<file path="src/rtl/sc_mul_pkg.sv">
`default_nettype none
// ============================================================================
// Module  : sc_mul_pkg
// Purpose : Shared definitions for the sequential shift-add multiplier:
//           default operand width and the controller state encoding.
// Ports   : none (package)
// Revision: 1.0 - initial release
// ============================================================================
package sc_mul_pkg;

  // Default operand/result width of the multiplier.
  localparam int unsigned SC_MUL_DATAWIDTH_DEFAULT = 32;

  // Controller state encoding.
  localparam logic [1:0] ST_IDLE = 2'b00;
  localparam logic [1:0] ST_RUN  = 2'b01;
  localparam logic [1:0] ST_DONE = 2'b10;

  typedef enum logic [1:0] {
    S_IDLE = ST_IDLE,
    S_RUN  = ST_RUN,
    S_DONE = ST_DONE
  } sc_mul_state_e;

endpackage : sc_mul_pkg
`default_nettype wire

</file>
<file path="src/rtl/sc_mul_seq_dp.sv">
`default_nettype none
// ============================================================================
// Module  : sc_mul_seq_dp
// Purpose : Shift-add multiplier datapath. Holds the double-width
//           accumulator, the zero-extended multiplicand shift register,
//           the multiplier shift register and the bit counter.
// Ports   : clk_i   - clock, rising edge
//           rst_i   - synchronous active-high reset
//           load_i  - capture operands, clear accumulator and counter
//           step_i  - process one multiplier bit
//           a_i     - multiplicand
//           b_i     - multiplier
//           prod_o  - accumulator value after the current bit is added
//           last_o  - the bit being processed this cycle is the final one
// Revision: 1.0 - initial release
// ============================================================================
module sc_mul_seq_dp #(
  parameter int unsigned DATAWIDTH_BUS = 32
) (
  input  logic                       clk_i,
  input  logic                       rst_i,
  input  logic                       load_i,
  input  logic                       step_i,
  input  logic [DATAWIDTH_BUS-1:0]   a_i,
  input  logic [DATAWIDTH_BUS-1:0]   b_i,
  output logic [2*DATAWIDTH_BUS-1:0] prod_o,
  output logic                       last_o
);

  localparam int unsigned CNTWIDTH = $clog2(DATAWIDTH_BUS) + 1;

  logic [2*DATAWIDTH_BUS-1:0] acc_q,   acc_d;
  logic [2*DATAWIDTH_BUS-1:0] mcand_q, mcand_d;
  logic [DATAWIDTH_BUS-1:0]   mplr_q,  mplr_d;
  logic [CNTWIDTH-1:0]        cnt_q,   cnt_d;
  logic [2*DATAWIDTH_BUS-1:0] sum_w;

  // Full double-width add so no carry is ever dropped.
  assign sum_w  = acc_q + (mplr_q[0] ? mcand_q : '0);
  assign prod_o = sum_w;
  assign last_o = (cnt_q == CNTWIDTH'(DATAWIDTH_BUS - 1));

  always_comb begin
    acc_d   = acc_q;
    mcand_d = mcand_q;
    mplr_d  = mplr_q;
    cnt_d   = cnt_q;
    if (load_i) begin
      acc_d   = '0;
      mcand_d = {{DATAWIDTH_BUS{1'b0}}, a_i};
      mplr_d  = b_i;
      cnt_d   = '0;
    end else if (step_i) begin
      acc_d   = sum_w;
      mcand_d = mcand_q << 1;
      mplr_d  = mplr_q >> 1;
      cnt_d   = cnt_q + CNTWIDTH'(1);
    end
  end

  always_ff @(posedge clk_i) begin
    if (rst_i) begin
      acc_q   <= '0;
      mcand_q <= '0;
      mplr_q  <= '0;
      cnt_q   <= '0;
    end else begin
      acc_q   <= acc_d;
      mcand_q <= mcand_d;
      mplr_q  <= mplr_d;
      cnt_q   <= cnt_d;
    end
  end

endmodule : sc_mul_seq_dp
`default_nettype wire

</file>
<file path="src/rtl/sc_mul_seq.sv">
`default_nettype none
// ============================================================================
// Module  : sc_mul_seq
// Purpose : Sequential unsigned shift-add multiplier, one multiplier bit per
//           clock, fixed latency. Result is the product mod 2^DATAWIDTH_BUS,
//           returned to a register bus with a one-cycle active-low load.
// Ports   : SC_MulSEQ_CLOCK_50      - clock, rising edge
//           SC_MulSEQ_RESET_InHigh  - synchronous active-high reset
//           SC_MulSEQ_start_InLow   - start request, active-low, level
//           SC_MulSEQ_dataA_InBus   - multiplicand
//           SC_MulSEQ_dataB_InBus   - multiplier
//           SC_MulSEQ_result_OutBus - low half of last completed product
//           SC_MulSEQ_load_OutLow   - active-low destination write strobe
//           SC_MulSEQ_busy_Out      - operation in progress
//           SC_MulSEQ_overflow_Out  - upper half of last product nonzero
// Revision: 1.0 - initial release
// ============================================================================
module sc_mul_seq
  import sc_mul_pkg::*;
#(
  parameter int unsigned DATAWIDTH_BUS = SC_MUL_DATAWIDTH_DEFAULT
) (
  input  logic                     SC_MulSEQ_CLOCK_50,
  input  logic                     SC_MulSEQ_RESET_InHigh,
  input  logic                     SC_MulSEQ_start_InLow,
  input  logic [DATAWIDTH_BUS-1:0] SC_MulSEQ_dataA_InBus,
  input  logic [DATAWIDTH_BUS-1:0] SC_MulSEQ_dataB_InBus,
  output logic [DATAWIDTH_BUS-1:0] SC_MulSEQ_result_OutBus,
  output logic                     SC_MulSEQ_load_OutLow,
  output logic                     SC_MulSEQ_busy_Out,
  output logic                     SC_MulSEQ_overflow_Out
);

  sc_mul_state_e              state_q, state_d;
  logic                       load_en_w;
  logic                       step_en_w;
  logic                       last_w;
  logic [2*DATAWIDTH_BUS-1:0] prod_w;
  logic [DATAWIDTH_BUS-1:0]   result_q;
  logic                       overflow_q;

  sc_mul_seq_dp #(
    .DATAWIDTH_BUS (DATAWIDTH_BUS)
  ) u_dp (
    .clk_i  (SC_MulSEQ_CLOCK_50),
    .rst_i  (SC_MulSEQ_RESET_InHigh),
    .load_i (load_en_w),
    .step_i (step_en_w),
    .a_i    (SC_MulSEQ_dataA_InBus),
    .b_i    (SC_MulSEQ_dataB_InBus),
    .prod_o (prod_w),
    .last_o (last_w)
  );

  // Next-state and datapath enables.
  always_comb begin
    state_d   = state_q;
    load_en_w = 1'b0;
    step_en_w = 1'b0;
    unique case (state_q)
      S_IDLE: begin
        if (!SC_MulSEQ_start_InLow) begin
          load_en_w = 1'b1;
          state_d   = S_RUN;
        end
      end
      S_RUN: begin
        step_en_w = 1'b1;
        if (last_w) begin
          state_d = S_DONE;
        end
      end
      S_DONE: begin
        state_d = S_IDLE;
      end
      default: begin
        state_d = S_IDLE;
      end
    endcase
  end

  always_ff @(posedge SC_MulSEQ_CLOCK_50) begin
    if (SC_MulSEQ_RESET_InHigh) begin
      state_q <= S_IDLE;
    end else begin
      state_q <= state_d;
    end
  end

  // Result registers only update on the final bit, so partial sums are
  // never visible and the last value holds until the next completion.
  always_ff @(posedge SC_MulSEQ_CLOCK_50) begin
    if (SC_MulSEQ_RESET_InHigh) begin
      result_q   <= '0;
      overflow_q <= 1'b0;
    end else if (step_en_w && last_w) begin
      result_q   <= prod_w[DATAWIDTH_BUS-1:0];
      overflow_q <= |prod_w[2*DATAWIDTH_BUS-1:DATAWIDTH_BUS];
    end
  end

  assign SC_MulSEQ_result_OutBus = result_q;
  assign SC_MulSEQ_overflow_Out  = overflow_q;
  assign SC_MulSEQ_load_OutLow   = (state_q != S_DONE);
  assign SC_MulSEQ_busy_Out      = (state_q == S_RUN) || (state_q == S_DONE);

endmodule : sc_mul_seq
`default_nettype wire

</file>
<file path="config.mk">
export PLATFORM = ihp-sg13g2
export DESIGN_NAME = sc_mul_seq
export DESIGN_NICKNAME = d
export VERILOG_FILES = /design/src/rtl/sc_mul_pkg.sv /design/src/rtl/sc_mul_seq_dp.sv /design/src/rtl/sc_mul_seq.sv
export SDC_FILE = /design/constraint.sdc
export NUM_CORES = 1
export LEC_CHECK = 0
export ABC_AREA = 1
export BUFFER_PORTS_ARGS = -buffer_cell sg13g2_buf_2
export CAP_MARGIN = 20
export CORE_AREA = 18 18 292 186
export DETAILED_ROUTE_END_ITERATION = 10
export DIE_AREA = 0 0 310 204
export PLACE_DENSITY = 0.67
export SYNTH_ARGS = -nofsm -noshare
export SYNTH_HDL_FRONTEND = slang
export SYNTH_SLANG_ARGS = --single-unit
</file>
<file path="constraint.sdc">
create_clock -name SC_MulSEQ_CLOCK_50 -period 5.12 [get_ports SC_MulSEQ_CLOCK_50]
set_input_delay 1.024 -clock SC_MulSEQ_CLOCK_50 [delete_from_list [all_inputs] [get_ports SC_MulSEQ_CLOCK_50]]
set_output_delay 1.024 -clock SC_MulSEQ_CLOCK_50 [all_outputs]
set_load 0.03 [all_outputs]
</file>
<file path="ihp-sg13g2_excerpts/config.mk">
# From ihp-sg13g2/config.mk (excerpt)
# A value set with ?= is a default, which the design's own settings replace.
export DONT_USE_CELLS += \
sg13g2_lgcp_1 \
sg13g2_sighold \
sg13g2_slgcp_1 \
sg13g2_dfrbp_2
export MIN_ROUTING_LAYER    ?= Metal2
export MAX_ROUTING_LAYER    ?= Metal5
</file>
<file path="ihp-sg13g2_excerpts/tech.lef">
# From ihp-sg13g2/lef/sg13g2_tech.lef (excerpt)
LAYER Metal1
  TYPE ROUTING ;
  DIRECTION HORIZONTAL ;
  PITCH 0.42 ;
  WIDTH 0.16 ;
END Metal1
LAYER Metal2
  TYPE ROUTING ;
  DIRECTION VERTICAL ;
  PITCH 0.48 ;
  WIDTH 0.20 ;
END Metal2
LAYER Metal3
  TYPE ROUTING ;
  DIRECTION HORIZONTAL ;
  PITCH 0.42 ;
  WIDTH 0.20 ;
END Metal3
LAYER Metal4
  TYPE ROUTING ;
  DIRECTION VERTICAL ;
  PITCH 0.48 ;
  WIDTH 0.20 ;
END Metal4
LAYER Metal5
  TYPE ROUTING ;
  DIRECTION HORIZONTAL ;
  PITCH 0.42 ;
  WIDTH 0.20 ;
END Metal5
# From ihp-sg13g2/lef/sg13g2_stdcell.lef (excerpt)
SITE CoreSite
  CLASS CORE ;
  SIZE 0.48 BY 3.78 ;
END CoreSite
</file>
<file path="ihp-sg13g2_excerpts/setRC.tcl">
# From ihp-sg13g2/setRC.tcl (excerpt)
# kohm/um and pF/um, for estimates until the routed wires are extracted.
set_layer_rc -layer Metal2 -resistance 2.53519E-03 -capacitance 1.69121E-04
set_layer_rc -layer Metal3 -resistance 1.54329E-03 -capacitance 1.82832E-04
set_layer_rc -layer Metal4 -resistance 6.31424E-04 -capacitance 1.66454E-04
set_layer_rc -layer Metal5 -resistance 6.84051E-04 -capacitance 8.57431E-05
set_wire_rc -signal -resistance 2.07259E-03 -capacitance 1.73072E-04
set_wire_rc -clock -resistance 2.48603E-03 -capacitance 1.44812E-04
</file>
<file path="ihp-sg13g2_excerpts/cells.lib">
/* Excerpt of the cell library that the flow read, with its values unchanged. It holds, for a
   selection of cell families, the type with the most instances after synthesis of the first run. It
   also covers part of the worst setup path after synthesis of the first run. Some of that path's
   arcs have their delay table, with only the index points near the path's slews and loads. Further
   tables are examples, with their first few index points only. Other cells, attributes and tables
   are omitted. */
/* ihp-sg13g2/lib/sg13g2_stdcell_typ_1p20V_25C.lib */
library (sg13g2_stdcell_typ_1p20V_25C) {
  delay_model : table_lookup;
  capacitive_load_unit (1,pf);
  leakage_power_unit : "1pW";
  time_unit : "1ns";
  voltage_unit : "1V";
  input_threshold_pct_fall : 50;
  input_threshold_pct_rise : 50;
  nom_temperature : 25;
  nom_voltage : 1.2;
  output_threshold_pct_fall : 50;
  output_threshold_pct_rise : 50;
  slew_lower_threshold_pct_fall : 20;
  slew_lower_threshold_pct_rise : 20;
  slew_upper_threshold_pct_fall : 80;
  slew_upper_threshold_pct_rise : 80;
  operating_conditions (sg13g2_stdcell_typ_1p20V_25C) {
    process : 1;
    temperature : 25;
    voltage : 1.2;
  }
  power_lut_template (POWER_7x7ds1) {
    variable_1 : input_transition_time;
    variable_2 : total_output_net_capacitance;
  }
  lu_table_template (TIMING_DELAY_7x7ds1) {
    variable_1 : input_net_transition;
    variable_2 : total_output_net_capacitance;
  }
  power_lut_template (passive_POWER_7x1ds1) {
    variable_1 : input_transition_time;
  }
  cell (sg13g2_a21oi_1) {
    area : 9.072;
    cell_leakage_power : 114.477;
    pin (Y) {
      direction : "output";
      function : "!((A1*A2)+B1)";
      internal_power () {
        related_pin : "B1";
        rise_power (POWER_7x7ds1) {
          index_1 ("0.0186, 0.0966, 0.174");
          index_2 ("0.001, 0.0234, 0.039");
          values ( \
            "0.00220478, 0.00264468, 0.0026041", \
            "0.00214634, 0.00240001, 0.00244723", \
            "0.00229774, 0.00232475, 0.00238325" \
          );
        }
      }
    }
    pin (A1) {
      direction : "input";
      capacitance : 0.00301392;
    }
    pin (A2) {
      direction : "input";
      capacitance : 0.00304949;
    }
    pin (B1) {
      direction : "input";
      capacitance : 0.00287829;
    }
  }
  cell (sg13g2_buf_16) {
    area : 45.36;
    pin (X) {
      direction : "output";
      function : "A";
      timing () {
        related_pin : "A";
        timing_sense : positive_unate;
        timing_type : combinational;
        cell_rise (TIMING_DELAY_7x7ds1) {
          index_1 ("0.0186, 0.0966");
          index_2 ("0.001, 0.3744, 0.624");
          values ( \
            "0.0559696, 0.129942, 0.174003", \
            "0.09361, 0.168776, 0.212744" \
          );
        }
      }
    }
    pin (A) {
      direction : "input";
      capacitance : 0.0170499;
    }
  }
  cell (sg13g2_dfrbpq_1) {
    area : 48.9888;
    cell_leakage_power : 510.516;
    pin (Q) {
      direction : "output";
      function : "IQ";
      timing () {
        related_pin : "CLK";
        timing_sense : non_unate;
        timing_type : rising_edge;
        cell_rise (TIMING_DELAY_7x7ds1) {
          index_1 ("0.0186, 0.0966, 0.174");
          index_2 ("0.001, 0.0234, 0.039");
          values ( \
            "0.156312, 0.221556, 0.264872", \
            "0.193883, 0.259702, 0.303134", \
            "0.219552, 0.28525, 0.328671" \
          );
        }
      }
    }
    pin (CLK) {
      direction : "input";
      capacitance : 0.00276968;
      internal_power () {
        rise_power (passive_POWER_7x1ds1) {
          index_1 ("0.0186, 0.0966");
          values ( \
            "0.0110468, 0.0106605" \
          );
        }
      }
    }
    pin (D) {
      direction : "input";
      capacitance : 0.00141962;
    }
    pin (RESET_B) {
      direction : "input";
      capacitance : 0.00508666;
    }
    ff (IQ,IQN) {
      clear : "RESET_B'";
      clocked_on : "CLK";
      next_state : "D";
    }
  }
  cell (sg13g2_inv_1) {
    area : 5.4432;
    cell_leakage_power : 63.0032;
    pin (Y) {
      direction : "output";
      function : "!(A)";
    }
    pin (A) {
      direction : "input";
      capacitance : 0.00286745;
    }
  }
  cell (sg13g2_inv_8) {
    area : 18.144;
    pin (Y) {
      direction : "output";
      function : "!(A)";
      timing () {
        related_pin : "A";
        timing_sense : negative_unate;
        timing_type : combinational;
        cell_fall (TIMING_DELAY_7x7ds1) {
          index_1 ("0.0186, 0.0966");
          index_2 ("0.001, 0.1872");
          values ( \
            "0.0159371, 0.0723144", \
            "0.0310848, 0.117886" \
          );
        }
      }
    }
    pin (A) {
      direction : "input";
      capacitance : 0.0224507;
    }
  }
  cell (sg13g2_nand2_2) {
    area : 10.8864;
    pin (Y) {
      direction : "output";
      function : "!(A*B)";
      timing () {
        related_pin : "A";
        timing_sense : negative_unate;
        timing_type : combinational;
        cell_fall (TIMING_DELAY_7x7ds1) {
          index_1 ("0.0186, 0.0966, 0.174");
          index_2 ("0.001, 0.0468");
          values ( \
            "0.027759, 0.128487", \
            "0.0486642, 0.169885", \
            "0.0604594, 0.205843" \
          );
        }
      }
      timing () {
        related_pin : "B";
        timing_sense : negative_unate;
        timing_type : combinational;
        cell_fall (TIMING_DELAY_7x7ds1) {
          index_1 ("0.0186, 0.0966");
          index_2 ("0.001, 0.0468");
          values ( \
            "0.0335398, 0.133185", \
            "0.0573555, 0.170153" \
          );
        }
      }
    }
    pin (A) {
      direction : "input";
      capacitance : 0.00559162;
    }
    pin (B) {
      direction : "input";
      capacitance : 0.00571313;
    }
  }
  cell (sg13g2_nor2_1) {
    area : 7.2576;
    cell_leakage_power : 82.9235;
    pin (Y) {
      direction : "output";
      function : "!(A+B)";
    }
    pin (A) {
      direction : "input";
      capacitance : 0.00304068;
    }
    pin (B) {
      direction : "input";
      capacitance : 0.00291906;
    }
  }
  cell (sg13g2_nor2b_1) {
    area : 9.072;
    pin (Y) {
      direction : "output";
      function : "!(A+!B_N)";
      timing () {
        related_pin : "A";
        timing_sense : negative_unate;
        timing_type : combinational;
        cell_fall (TIMING_DELAY_7x7ds1) {
          index_1 ("0.0186, 0.0966");
          index_2 ("0.001, 0.0234, 0.039");
          values ( \
            "0.0218649, 0.0737125, 0.108211", \
            "0.0430792, 0.119788, 0.157283" \
          );
        }
      }
    }
    pin (A) {
      direction : "input";
      capacitance : 0.00292348;
    }
    pin (B_N) {
      direction : "input";
      capacitance : 0.00226593;
    }
  }
  cell (sg13g2_o21ai_1) {
    area : 9.072;
    pin (Y) {
      direction : "output";
      function : "!((A1+A2)*B1)";
      timing () {
        related_pin : "A2";
        timing_sense : negative_unate;
        timing_type : combinational;
        cell_rise (TIMING_DELAY_7x7ds1) {
          index_1 ("0.0186, 0.0966");
          index_2 ("0.001, 0.0234");
          values ( \
            "0.0584838, 0.216364", \
            "0.0878974, 0.251992" \
          );
        }
      }
    }
    pin (A1) {
      direction : "input";
      capacitance : 0.00337155;
    }
    pin (A2) {
      direction : "input";
      capacitance : 0.0033406;
    }
    pin (B1) {
      direction : "input";
      capacitance : 0.00320963;
    }
  }
}
</file>
# --- Use of the excerpt's cells after synthesis of the first run ---
synth_cells_by_type:
  columns: ["lib_cell", "count", "total_area_um2"]
  rows:
  - ["nor2_1", 272, 1974.1]
  - ["a21oi_1", 254, 2304.3]
  - ["inv_1", 241, 1311.8]
  - ["dfrbpq_1", 201, 9846.7]
  - ["o21ai_1", 118, 1070.5]
  - ["nand2_2", 96, 1045.1]
  - ["nor2b_1", 36, 326.6]
  - ["buf_16", 1, 45.4]
  - ["inv_8", 1, 18.1]
  - ["types not in the excerpt (20)", 413, 4274.6]
  - ["all cells", 1633, 22217.2]

# --- Slew, load and delay along the worst setup path after synthesis of the first run ---
# No wires, ideal clock.
synth_launch:
  path_kind: "reg2reg"
  launch_clock_arrival_ns: 0.0000
synth_path_arcs:
  columns: ["lib_cell", "arc", "edge_in_out", "input_transition_ns", "fanout", "load_pF", "cell_delay_ns", "out_arrival_ns"]
  rows:
  - ["dfrbpq_1", "CLK to Q", "rise to rise", 0.0000, 2, 0.0204, 0.2038, 0.2038]
  - ["buf_16", "A to X", "rise to rise", 0.0917, 10, 0.0521, 0.1016, 0.3054]
  - ["inv_8", "A to Y", "rise to fall", 0.0300, 7, 0.0341, 0.0290, 0.3344]
  - ["o21ai_1", "A2 to Y", "fall to rise", 0.0212, 2, 0.0087, 0.1136, 0.4479]
  - ["nand2_2", "A to Y", "rise to fall", 0.1215, 2, 0.0087, 0.0740, 0.5220]
  - ["nor2_2", "A to Y", "fall to rise", 0.0554, 1, 0.0031, 0.0570, 0.5790]
  - ["nand3_1", "B to Y", "rise to fall", 0.0372, 1, 0.0055, 0.0871, 0.6661]
  - ["nand2_2", "A to Y", "fall to rise", 0.0736, 2, 0.0109, 0.0515, 0.7176]
  - ["nand2_2", "A to Y", "rise to fall", 0.0445, 1, 0.0055, 0.0453, 0.7629]
  - ["nand2_2", "A to Y", "fall to rise", 0.0348, 2, 0.0109, 0.0397, 0.8026]
  - ["nand2_2", "A to Y", "rise to fall", 0.0437, 1, 0.0055, 0.0450, 0.8476]
  - ["nand2_2", "A to Y", "fall to rise", 0.0351, 2, 0.0080, 0.0353, 0.8829]
  - ["(+20 left out)", null, null, null, null, null, null, null]
  - ["nor2_2", "B to Y", "fall to rise", 0.0793, 1, 0.0029, 0.0538, 1.9875]
  - ["nand3_1", "A to Y", "rise to fall", 0.0420, 1, 0.0055, 0.0794, 2.0669]
  - ["nor2_2", "B to Y", "fall to rise", 0.0757, 1, 0.0060, 0.0634, 2.1303]
  - ["nand2_2", "B to Y", "rise to fall", 0.0527, 1, 0.0055, 0.0542, 2.1845]
  - ["nor2_2", "B to Y", "fall to rise", 0.0343, 1, 0.0029, 0.0413, 2.2258]
  - ["nand3_1", "A to Y", "rise to fall", 0.0340, 1, 0.0054, 0.0762, 2.3019]
  - ["nor3_2", "C to Y", "fall to rise", 0.0753, 1, 0.0029, 0.0720, 2.3740]
  - ["nand3_1", "A to Y", "rise to fall", 0.0642, 1, 0.0058, 0.0898, 2.4637]
  - ["nor2_2", "A to Y", "fall to rise", 0.0792, 1, 0.0029, 0.0637, 2.5274]
  - ["nand3_1", "A to Y", "rise to fall", 0.0364, 1, 0.0055, 0.0774, 2.6048]
  - ["nor2_2", "B to Y", "fall to rise", 0.0757, 1, 0.0030, 0.0530, 2.6579]
  - ["nor2b_1", "A to Y", "rise to fall", 0.0416, 1, 0.0014, 0.0293, 2.6872]
synth_path_end:
  t_arrival_ns: 2.6872
  required_time_ns: 5.0023
  setup_slack_ns: 2.3152

==> flow_summary_export.csv, run 1 <==
group,metric,value,unit
outcome,outcome,"finished, final reports clean",
sta,skew,8.350,ps
place,place_inst,1970,
floorplanning,pin_count,102,
sta,fmax,271.9,MHz
layout,drive_gt1_share,12.37,%
global_route,use_metal2,19.23,%
clock_network,clock_latency,310,ps
global_route,antenna_found_initial,0,
place,place.gp.congestion,0.5123,
clock_network,root_buffer,"buf_8",
min_path,worst_hold_path_type,"flip-flop to flip-flop",
synthesis,synth.top_cell.area_share,44.32,%
run,max_cap_violations,0,
global_route,grt_overflow_total,0,
clock_network,path_clk_slew,30,ps
critical_path,crit_slowest_cell,"dfrbpq_1",
drt,routed_wl,44.57,mm
global_route,gr-max-usage-layer,"Metal2",
power_and_ir_drop,powerDensity,148.1,mW/mm^2
sta,min_period,3678,ps
floorplanning,die_x,310,um
sta,slew_headroom,82.49,%
drt,metal4WireLength,379,um
synthesis,netlist_instances,1633,
synthesis,ys_top_cells_by_area,"dfrbpq_1 (44%), a21oi_1 (10%), nor2_1 (8.9%)",
critical_path,cp.required,5320,ps
critical_path,crit_path_end_kind,"flip-flop",
place,io_buffers,101,
floorplanning,tap_cells,0,
synthesis,avgSynthCellArea,13.61,sq um
global_route,use_metal3,17.65,%
clock_network,numClockSinks,201,
drt,antenna_left,0,
sta,slew_viol_final,0,
synthesis,synth_seq_cells,201,
global_route,metal4_usage,0,%
clock_network,clockBufferDepth,3,
critical_path,cpMostUsedCell,"nand2_2",
critical_path,critPathArrivalTime,3870,ps
drt,drc,0,
floorplanning,core.rowCount,44,
sta,rsz0062_at_grt,"no",
critical_path,worst-setup-path-type,"flip-flop to flip-flop",
sta,setup_viol,0,
global_route,first_global_vias,11887,
drt,drtIter0Drc,434,
sta,holdWs,311.9,ps
sta,worstMarginPinSlew,439.0,ps
clock_network,cts_resized,0,
synthesis,ys_types,29,
synthesis,ys_warn_count,1,
sta,period_share,71.83,%
drt,wl_metal2,20.66,mm
sta,drv_fanout,0,
critical_path,startpoint_type,"flip-flop",
global_route,grt_util_all_layers,9.201,%
floorplanning,die_height,204,um
floorplanning,coreArea,0.04551,sq mm
synthesis,synth.largest_area_cell,"dfrbpq_1",
layout,final_nets,2070,
critical_path,worstPathMaxFanout,6,
clock_network,htree_levels,2,
drt,wl_per_cell,22.23,um
global_route,grt_pass1_wl,71.91,mm
drt,vias_per_cell,5.533,
sta,hold_violations,0,
sta,timing.setup.tns,0,ps
clock_network,postCtsSetupBuffers,0,
power_and_ir_drop,peakVddDrop,3964,uV
synthesis,synthesis.area,0.02222,sq mm
drt,vias,11094,
drt,first_pass_iters,5,
synthesis,ys_seq_area_share,44.32,%
layout,antenna_cells,0,
floorplanning,start_util,48.82,%
drt,wl_metal3,23.53,mm
clock_network,numCtsBuffers,31,
clock_network,cts_tree,"done",
layout,syn_to_final_growth,18.05,%
layout,final_cell_count_no_fill,2005,
clock_network,hold_buffers,0,
floorplanning,die_area,0.06324,sq mm
critical_path,max_stage_delay,280,ps
place,hpwlAfterDp,36.34,mm
power_and_ir_drop,power_leakage,1.318,uW
global_route,grt_max_degree,9,
## report_power, final
part           internal [uW]  switching [uW]
Combinational           89.6             196
Clock                    890             474
Sequential              2210            28.0
## flip-flops by register name, indices dropped and copies added, names as in the netlist
register,cells
u_dp.acc_q,64
SC_MulSEQ_overflow_Out,1
state_q,2
u_dp.mplr_q,32
SC_MulSEQ_result_OutBus,32
u_dp.mcand_q,64
u_dp.cnt_q,6
## cells in the final DEF, fill, tap and decap left out, types with 3 or more instances in the layout
master and instances:
nand2b_1 13, nand3_1 32, and3_1 7, xor2_1 13
buf_1 119, a22oi_1 4, nor3_1 52, nand2_2 96
dfrbpq_1 201, nor2_2 8, nor3_2 6, and2_1 18
nor2_1 272, tiehi 201, buf_2 101, buf_16 29
a21oi_1 254, o21ai_1 118, a21o_1 3, buf_8 5
inv_1 242, a221oi_1 66, nor2b_1 36, xnor2_1 42
nand2_1 63
## logic make-up (layout without fill, tap and decap cells)
family / Yosys count / count (layout) / share of synthesized area (%)
and+or+nand+nor: 605 / 605 / 23.16
xor gates and xnor gates: 55 / 55 / 3.593
other: 1 / 201 / 0.03267
DFF: 201 / 201 / 44.32
AOI/OAI and AO/OA: 446 / 446 / 19.93
buffers and inverters: 325 / 497 / 8.959
## Yosys cell counts (all sizes together)
cell type / number
nand2b: 13
nor2b: 37
nand3: 32
nor3: 58
nor2: 280
a22oi: 4
nand3b: 1
xor2: 13
inv: 242
o21ai: 118
a21o: 3
dfrbpq: 201
xnor2: 42
nand2: 159
a21oi: 255
buf: 83
a221oi: 66
and3: 7
tiehi: 1
and2: 18
## metal layers
metal,up-vias,part of all wire (%)
Metal1,6044,-
Metal4,0,0.85
Metal2,4949,46
Metal3,101,53
Metal5,-,0
## through the flow
stage,instance area [sq um],worst slack (ps),utilization [%],total power (uW)
global placement,24790,1619,54.47,2526
global route,26230,1145,57.64,3995
finish,26230,1442,57.64,3884
floorplan,23670,2315,-,2435
detailed placement,24790,1505,54.47,2532
CTS,26230,1500,57.64,3893
## area by class of cell
class                   count  area, sq um
clock buffers              34         1433
inverters                 242         1330
tie cells                 201         1459
fillers                  2549        19280
flip-flops and latches    201         9847
multi-input cells        1106        10370
clock inverters             1        5.443
repair buffers            220         1780
## worst paths after layout
check                                    start                      to  slack [ps]  cells past startpoint
worst max register to register  u_dp.mplr_q[0]  SC_MulSEQ_overflow_Out        1440                     46
worst max-delay path            u_dp.mplr_q[0]  SC_MulSEQ_overflow_Out        1440                     46
worst min register to register   u_dp.cnt_q[2]           u_dp.cnt_q[2]         310                      2
worst min-delay path             u_dp.cnt_q[2]           u_dp.cnt_q[2]         310                      2
## worst max-delay path, delay by kind of cell (launching register included)
family                 cells  cell delay [ps]
buffers and inverters      3              350
XOR/XNOR                   1              200
AND/OR/NAND/NOR           41             2560
flip-flops                 1              280
AO/OA/AOI/OAI              1              160
Power figures use the tool's default switching activity.
==> run 2: changes to the inputs <==
clock period = 3.4 ns   (was 5.12 ns; I/O delays follow)
==> run 2 against run 1 <==
  * Total power rose by 51%
  * Global-route usage down 0.054 points
  * Final area is 1.4% higher
  * Die area stayed put
  * Clock skew up 2.2 ps
  * Flip-flop and latch count did not move
  * Hold slack lost 4.3 ps
  * Critical endpoint unchanged
  * Register-to-register slack got worse by 1300 ps
  * Clock power is 51% higher
  * Largest power group unchanged
==> flow_summary_export.csv, run 2 (same netlist as run 1, synthesis figures left out) <==
group,metric,value,unit
outcome,outcome,"finished, final reports clean",
critical_path,worstPathMaxFanout,7,
drt,vias_per_cell,5.528,
drt,routed_wl,44.77,mm
critical_path,crit_slowest_cell,"dfrbpq_2",
power_and_ir_drop,comb_power_share,7.6,%
min_path,holdPathEnd,"u_dp.mcand_q[63]",
sta,slew_headroom,82.51,%
place,hpwlAfterDp,36.29,mm
drt,drtIter0Drc,469,
critical_path,worstReg2RegStart,"u_dp.mplr_q[0]",
sta,skew,10.53,ps
clock_network,clockBufferDepth,3,
critical_path,crit_buf_inv,3,
floorplanning,die_height,204,um
floorplanning,start_util,48.82,%
power_and_ir_drop,switching_share,17.94,%
sta,timing.setup.tns,0,ps
sta,holdWs,307.6,ps
critical_path,crit_path_end_kind,"flip-flop",
place,io_buffers,101,
sta,worstMarginPinSlew,438.4,ps
power_and_ir_drop,powerDensity,220.2,mW/mm^2
clock_network,clock_latency,310,ps
global_route,first_global_vias,11756,
clock_network,path_clk_slew,30,ps
layout,mostFrequentLayoutCell,"nor2_1",
sta,drv_fanout,0,
clock_network,htree_levels,2,
global_route,grt_overflow_total,0,
drt,antenna_left,0,
power_and_ir_drop,power_switching,1050,uW
sta,hold_violations,0,
layout,antenna_cells,0,
clock_network,cts_tree,"done",
global_route,antenna_found_initial,0,
layout,final_cell_count_no_fill,2045,
floorplanning,die_area,0.06324,sq mm
global_route,grt_pass1_wl,71.22,mm
floorplanning,coreArea,0.04551,sq mm
sta,min_period,3235,ps
drt,wl_per_cell,21.89,um
clock_network,numClockSinks,201,
power_and_ir_drop,seq_power_share,57.4,%
min_path,min-delay-start,"u_dp.mcand_q[63]",
critical_path,cp.required,3590,ps
sta,fmax,309.1,MHz
global_route,grt_util_all_layers,9.148,%
layout,final_nets,2110,
clock_network,hold_buffers,0,
critical_path,cp_top_family,"simple AND/OR/NAND/NOR gates",
run,max_cap_violations,0,
place,place.gp.congestion,0.5179,
sta,period_share,95.15,%
drt,first_pass_iters,4,
min_path,hold-path-cell-count,2,
sta,setup_ws,164.7,ps
layout,syn_to_final_growth,19.71,%
drt,drc,0,
floorplanning,tap_cells,0,
layout,drive_gt1_share,12.81,%
place,pre_cts_slack,34.04,ps
global_route,grt_max_degree,9,
drt,vias,11305,
critical_path,critPathArrivalTime,3430,ps
layout,final_cell_mix,"nor2_1 (270), a21oi_1 (254), inv_1 (242)",
sta,rsz0062_at_grt,"yes",
floorplanning,core.rowCount,44,
power_and_ir_drop,peakVddDrop,4100,uV
clock_network,numCtsBuffers,31,
floorplanning,die_x,310,um
critical_path,max_stage_delay,190,ps
clock_network,root_buffer,"buf_8",
critical_path,worst-setup-path-type,"flip-flop to flip-flop",
power_and_ir_drop,power_leakage,1.297,uW
critical_path,r2r_cells,42,
power_and_ir_drop,p_int,4805,uW
sta,slew_viol_final,0,
critical_path,ff2ff_setup_slack,160,ps
critical_path,startpoint_type,"flip-flop",
layout,reg.largest.list,"u_dp.acc_q (64), u_dp.mcand_q (64)",
floorplanning,pin_count,102,
critical_path,timing.rr.end,"SC_MulSEQ_overflow_Out",
min_path,worst_hold_path_type,"flip-flop to flip-flop",
critical_path,cpMostUsedCell,"nand2_2",
power_and_ir_drop,pwr-share-clk,35.0,%
place,place_inst,1974,
sta,setup_viol,0,
-- run 2: cell count changes in the layout (fill, tap and decap cells not counted), sizes merged --
cell	previous run	this run
buf	254	294
-- run 2: power groups by stage --
stage	Clock, uW	Combinational [uW]	Sequential (uW)
after detailed placement	0	426	3390
final	2050	443	3360
after global routing	2150	500	3370
after floorplan	0	293	3370
after global placement	0	421	3390
after CTS	2070	428	3360
-- run 2: worst reg2reg max path: cells and delay by family, from the launching register on --
kind / cells / stage delay [ps]
and+or+nand+nor: 37 / 2460
buffers and inverters: 3 / 210
DFF: 1 / 190
AOI/OAI and AO/OA: 1 / 150
xor gates and xnor gates: 1 / 110
-- run 2: final cells by class --
type | count | area (sq um)
fillers | 2558 | 18910
multi-input cells | 1106 | 10390
flip-flops and latches | 201 | 9849
repair buffers | 260 | 2128
tie cells | 201 | 1459
clock buffers | 34 | 1433
inverters | 242 | 1330
clock inverters | 1 | 5.443
-- run 2: worst max path at each step --
stage | to | depth (start not counted) | start | slack [ps]
6_report | SC_MulSEQ_overflow_Out | 42 | u_dp.mplr_q[0] | 160
5_1_grt | SC_MulSEQ_overflow_Out | 42 | u_dp.mplr_q[0] | -70
3_3_place_gp | SC_MulSEQ_overflow_Out | 45 | u_dp.mplr_q[0] | 160
2_1_floorplan | SC_MulSEQ_overflow_Out | 43 | u_dp.mplr_q[0] | 600
4_1_cts | SC_MulSEQ_overflow_Out | 45 | u_dp.mplr_q[0] | 7
3_5_place_dp | SC_MulSEQ_overflow_Out | 45 | u_dp.mplr_q[0] | 30
-- run 2: through the flow --
stage	total power, uW	util [%]	instance area [sq um]
3_5_place_dp	3814	54.55	24820
5_1_grt	6022	58.45	26600
2_1_floorplan	3666	-	23670
3_3_place_gp	3807	54.55	24820
4_1_cts	5862	57.72	26260
6_report	5857	58.45	26600
-- run 2: per-layer routing --
layer / vias up / part of all wire (%) / routed length [um] / global-route usage, %
Metal5: - / 0.10 / 46 / 0
Metal4: 4 / 2.1 / 920 / 0
Metal3: 163 / 53 / 23560 / 17.76
Metal2: 5019 / 45 / 20240 / 18.85
Metal1: 6119 / - / - / -
-- run 2: timing repair --
| item | in CTS | in global routing |
|---|---|---|
| hold endpoints to repair | 0 | 0 |
| setup endpoints to repair | 0 | 7 |
| resized for setup | 0 | 15 |
| setup buffers | 0 | 36 |
==> run 3: changes to the inputs <==
GPL_TIMING_DRIVEN = 0   (was not set)
PLACE_DENSITY = 0.7   (was 0.67)
clock period = 2.7 ns   (was 3.4 ns; I/O delays follow)
==> run 3 against run 2 <==
  * The run now ends with negative setup slack unresolved
  * Routed wire length increased by 26%
  * Critical endpoint unchanged
  * Non-clock buffer count up 173
  * Clock power grew 29%
  * Global-route usage is 2.6 points higher
  * Setup slack worse by 940 ps
  * Final cell count is 8.5% higher
  * Total power rose by 29%
  * Count of clock-buffer cells in the layout is the same
==> flow_summary_export.csv, run 3 (same netlist as run 1, synthesis figures left out) <==
group,metric,value,unit
outcome,outcome,"finished with violations",
outcome,violations,"negative setup slack",
sta,setup_ws,-771.1,ps
critical_path,crit_buf_inv,4,
sta,period_share,128.6,%
layout,final_cell_mix,"buf_1 (296), nor2_1 (268), inv_1 (234)",
layout,reg.largest.list,"u_dp.acc_q (64), u_dp.mcand_q (64)",
layout,syn_to_final_growth,27.23,%
drt,drtIter0Drc,622,
sta,slew_viol_final,0,
critical_path,crit_slowest_cell,"dfrbpq_2",
global_route,first_global_vias,13436,
floorplanning,die_height,204,um
drt,routed_wl,56.32,mm
global_route,grt_max_degree,9,
floorplanning,core.rowCount,44,
place,pre_cts_slack,-1289,ps
sta,worstMarginPinSlew,307.0,ps
sta,min_period,3471,ps
critical_path,ff2ff_setup_slack,-770,ps
floorplanning,die_area,0.06324,sq mm
sta,fmax,288.1,MHz
drt,vias,12672,
place,hpwlAfterDp,42.28,mm
critical_path,crit_path_end_kind,"flip-flop",
layout,final_cell_count_no_fill,2218,
run,max_cap_violations,0,
global_route,grt_util_all_layers,11.78,%
critical_path,worst-setup-path-type,"flip-flop to flip-flop",
layout,drive_gt1_share,15.69,%
sta,drv_fanout,0,
drt,vias_per_cell,5.713,
floorplanning,die_x,310,um
min_path,min-delay-start,"u_dp.mcand_q[63]",
drt,wl_per_cell,25.39,um
critical_path,max_stage_delay,200,ps
layout,mostFrequentLayoutCell,"buf_1",
place,place.gp.congestion,0.5205,
sta,hold_violations,0,
critical_path,timing.rr.end,"SC_MulSEQ_overflow_Out",
min_path,holdPathEnd,"u_dp.mcand_q[63]",
floorplanning,coreArea,0.04551,sq mm
layout,utilization,62.12,%
min_path,hold-path-cell-count,2,
power_and_ir_drop,powerDensity,266.7,mW/mm^2
layout,nFillCells,2470,
global_route,antenna_found_initial,0,
clock_network,numClockSinks,201,
drt,drc,0,
clock_network,clock_latency,320,ps
clock_network,clockBufferDepth,3,
min_path,worst_hold_path_type,"flip-flop to flip-flop",
critical_path,worstReg2RegStart,"u_dp.mplr_q[0]",
critical_path,startpoint_type,"flip-flop",
place,place_inst,2017,
sta,setup_viol,29,
clock_network,htree_levels,2,
floorplanning,start_util,48.82,%
drt,first_pass_iters,5,
place,io_buffers,100,
sta,holdWs,305.6,ps
layout,regArea,0.009849,sq mm
critical_path,crit_start,"u_dp.mplr_q[0]",
layout,multi_input_area,0.01062,sq mm
layout,final_nets,2283,
clock_network,root_buffer,"buf_8",
clock_network,path_clk_slew,30,ps
power_and_ir_drop,p_total,7539,uW
floorplanning,tap_cells,0,
global_route,grt_pass1_wl,89.00,mm
clock_network,numCtsBuffers,31,
drt,antenna_left,0,
clock_network,cts_tree,"done",
critical_path,cpMostUsedCell,"nand2_2",
critical_path,critPathArrivalTime,3670,ps
critical_path,cp.required,2900,ps
layout,antenna_cells,0,
global_route,grt_overflow_total,0,
critical_path,r2r_cells,50,
sta,rsz0062_at_grt,"yes",
floorplanning,pin_count,102,
power_and_ir_drop,peakVddDrop,6765,uV
critical_path,cp_top_family,"simple AND/OR/NAND/NOR gates",
critical_path,worstPathMaxFanout,7,
power_and_ir_drop,power_leakage,1.208,uW
sta,skew,12.59,ps
sta,slew_headroom,87.76,%
clock_network,hold_buffers,0,
## run 3: cell type report
class	instances	share of cell area, %
multi-input combinational	1106	37.57
sequential	201	34.84
timing repair buffer	350	10.24
tie	201	5.161
clock buffer	34	5.071
inverter	242	4.756
buffer	83	2.336
clock inverter	1	0.01926
## run 3: worst max path at each step
stage,end,slack [ps],cells past startpoint
floorplan,SC_MulSEQ_overflow_Out,-80,43
global placement,SC_MulSEQ_overflow_Out,-600,47
detailed placement,SC_MulSEQ_overflow_Out,-1290,29
CTS,SC_MulSEQ_result_OutBus[1],-550,50
global route,SC_MulSEQ_overflow_Out,-1000,51
finish,SC_MulSEQ_overflow_Out,-770,50
## run 3: power breakdown
| group | internal (uW) | total (uW) | switching [uW] |
|---|---|---|---|
| clock network | 1690 | 2640 | 949 |
| logic | 218 | 666 | 448 |
| registers | 4180 | 4240 | 54.2 |
| total | 6090 | 7540 | 1450 |
## run 3: worst reg2reg max path, delay by kind of cell (launching register included)
kind,cells,stage delay (ps)
AOI/OAI and AO/OA,1,80
buffers and inverters,4,310
DFF,1,200
and+or+nand+nor,45,2740
## run 3: layer usage
layer   part of all wire (%)  wire, um  GRT usage, %
Metal2                    44     24620         24.60
Metal3                    52     29120         21.87
Metal4                   4.4      2469        0.9471
Metal5                  0.20       112             0
## run 3: through the flow
stage               instance area, sq um  setup TNS (ps)
floorplan                          23670          -79.31
global placement                   24580           -4048
detailed placement                 25190          -18480
CTS                                28520           -8536
global route                       28270          -17650
finish                             28270          -10660
## run 3: repair_timing
item / 4_1_cts / 5_1_grt
pin swaps: 20 / 20
setup buffers: 228 / 48
gates resized for setup: 52 / 54
setup endpoints to repair: 33 / 51
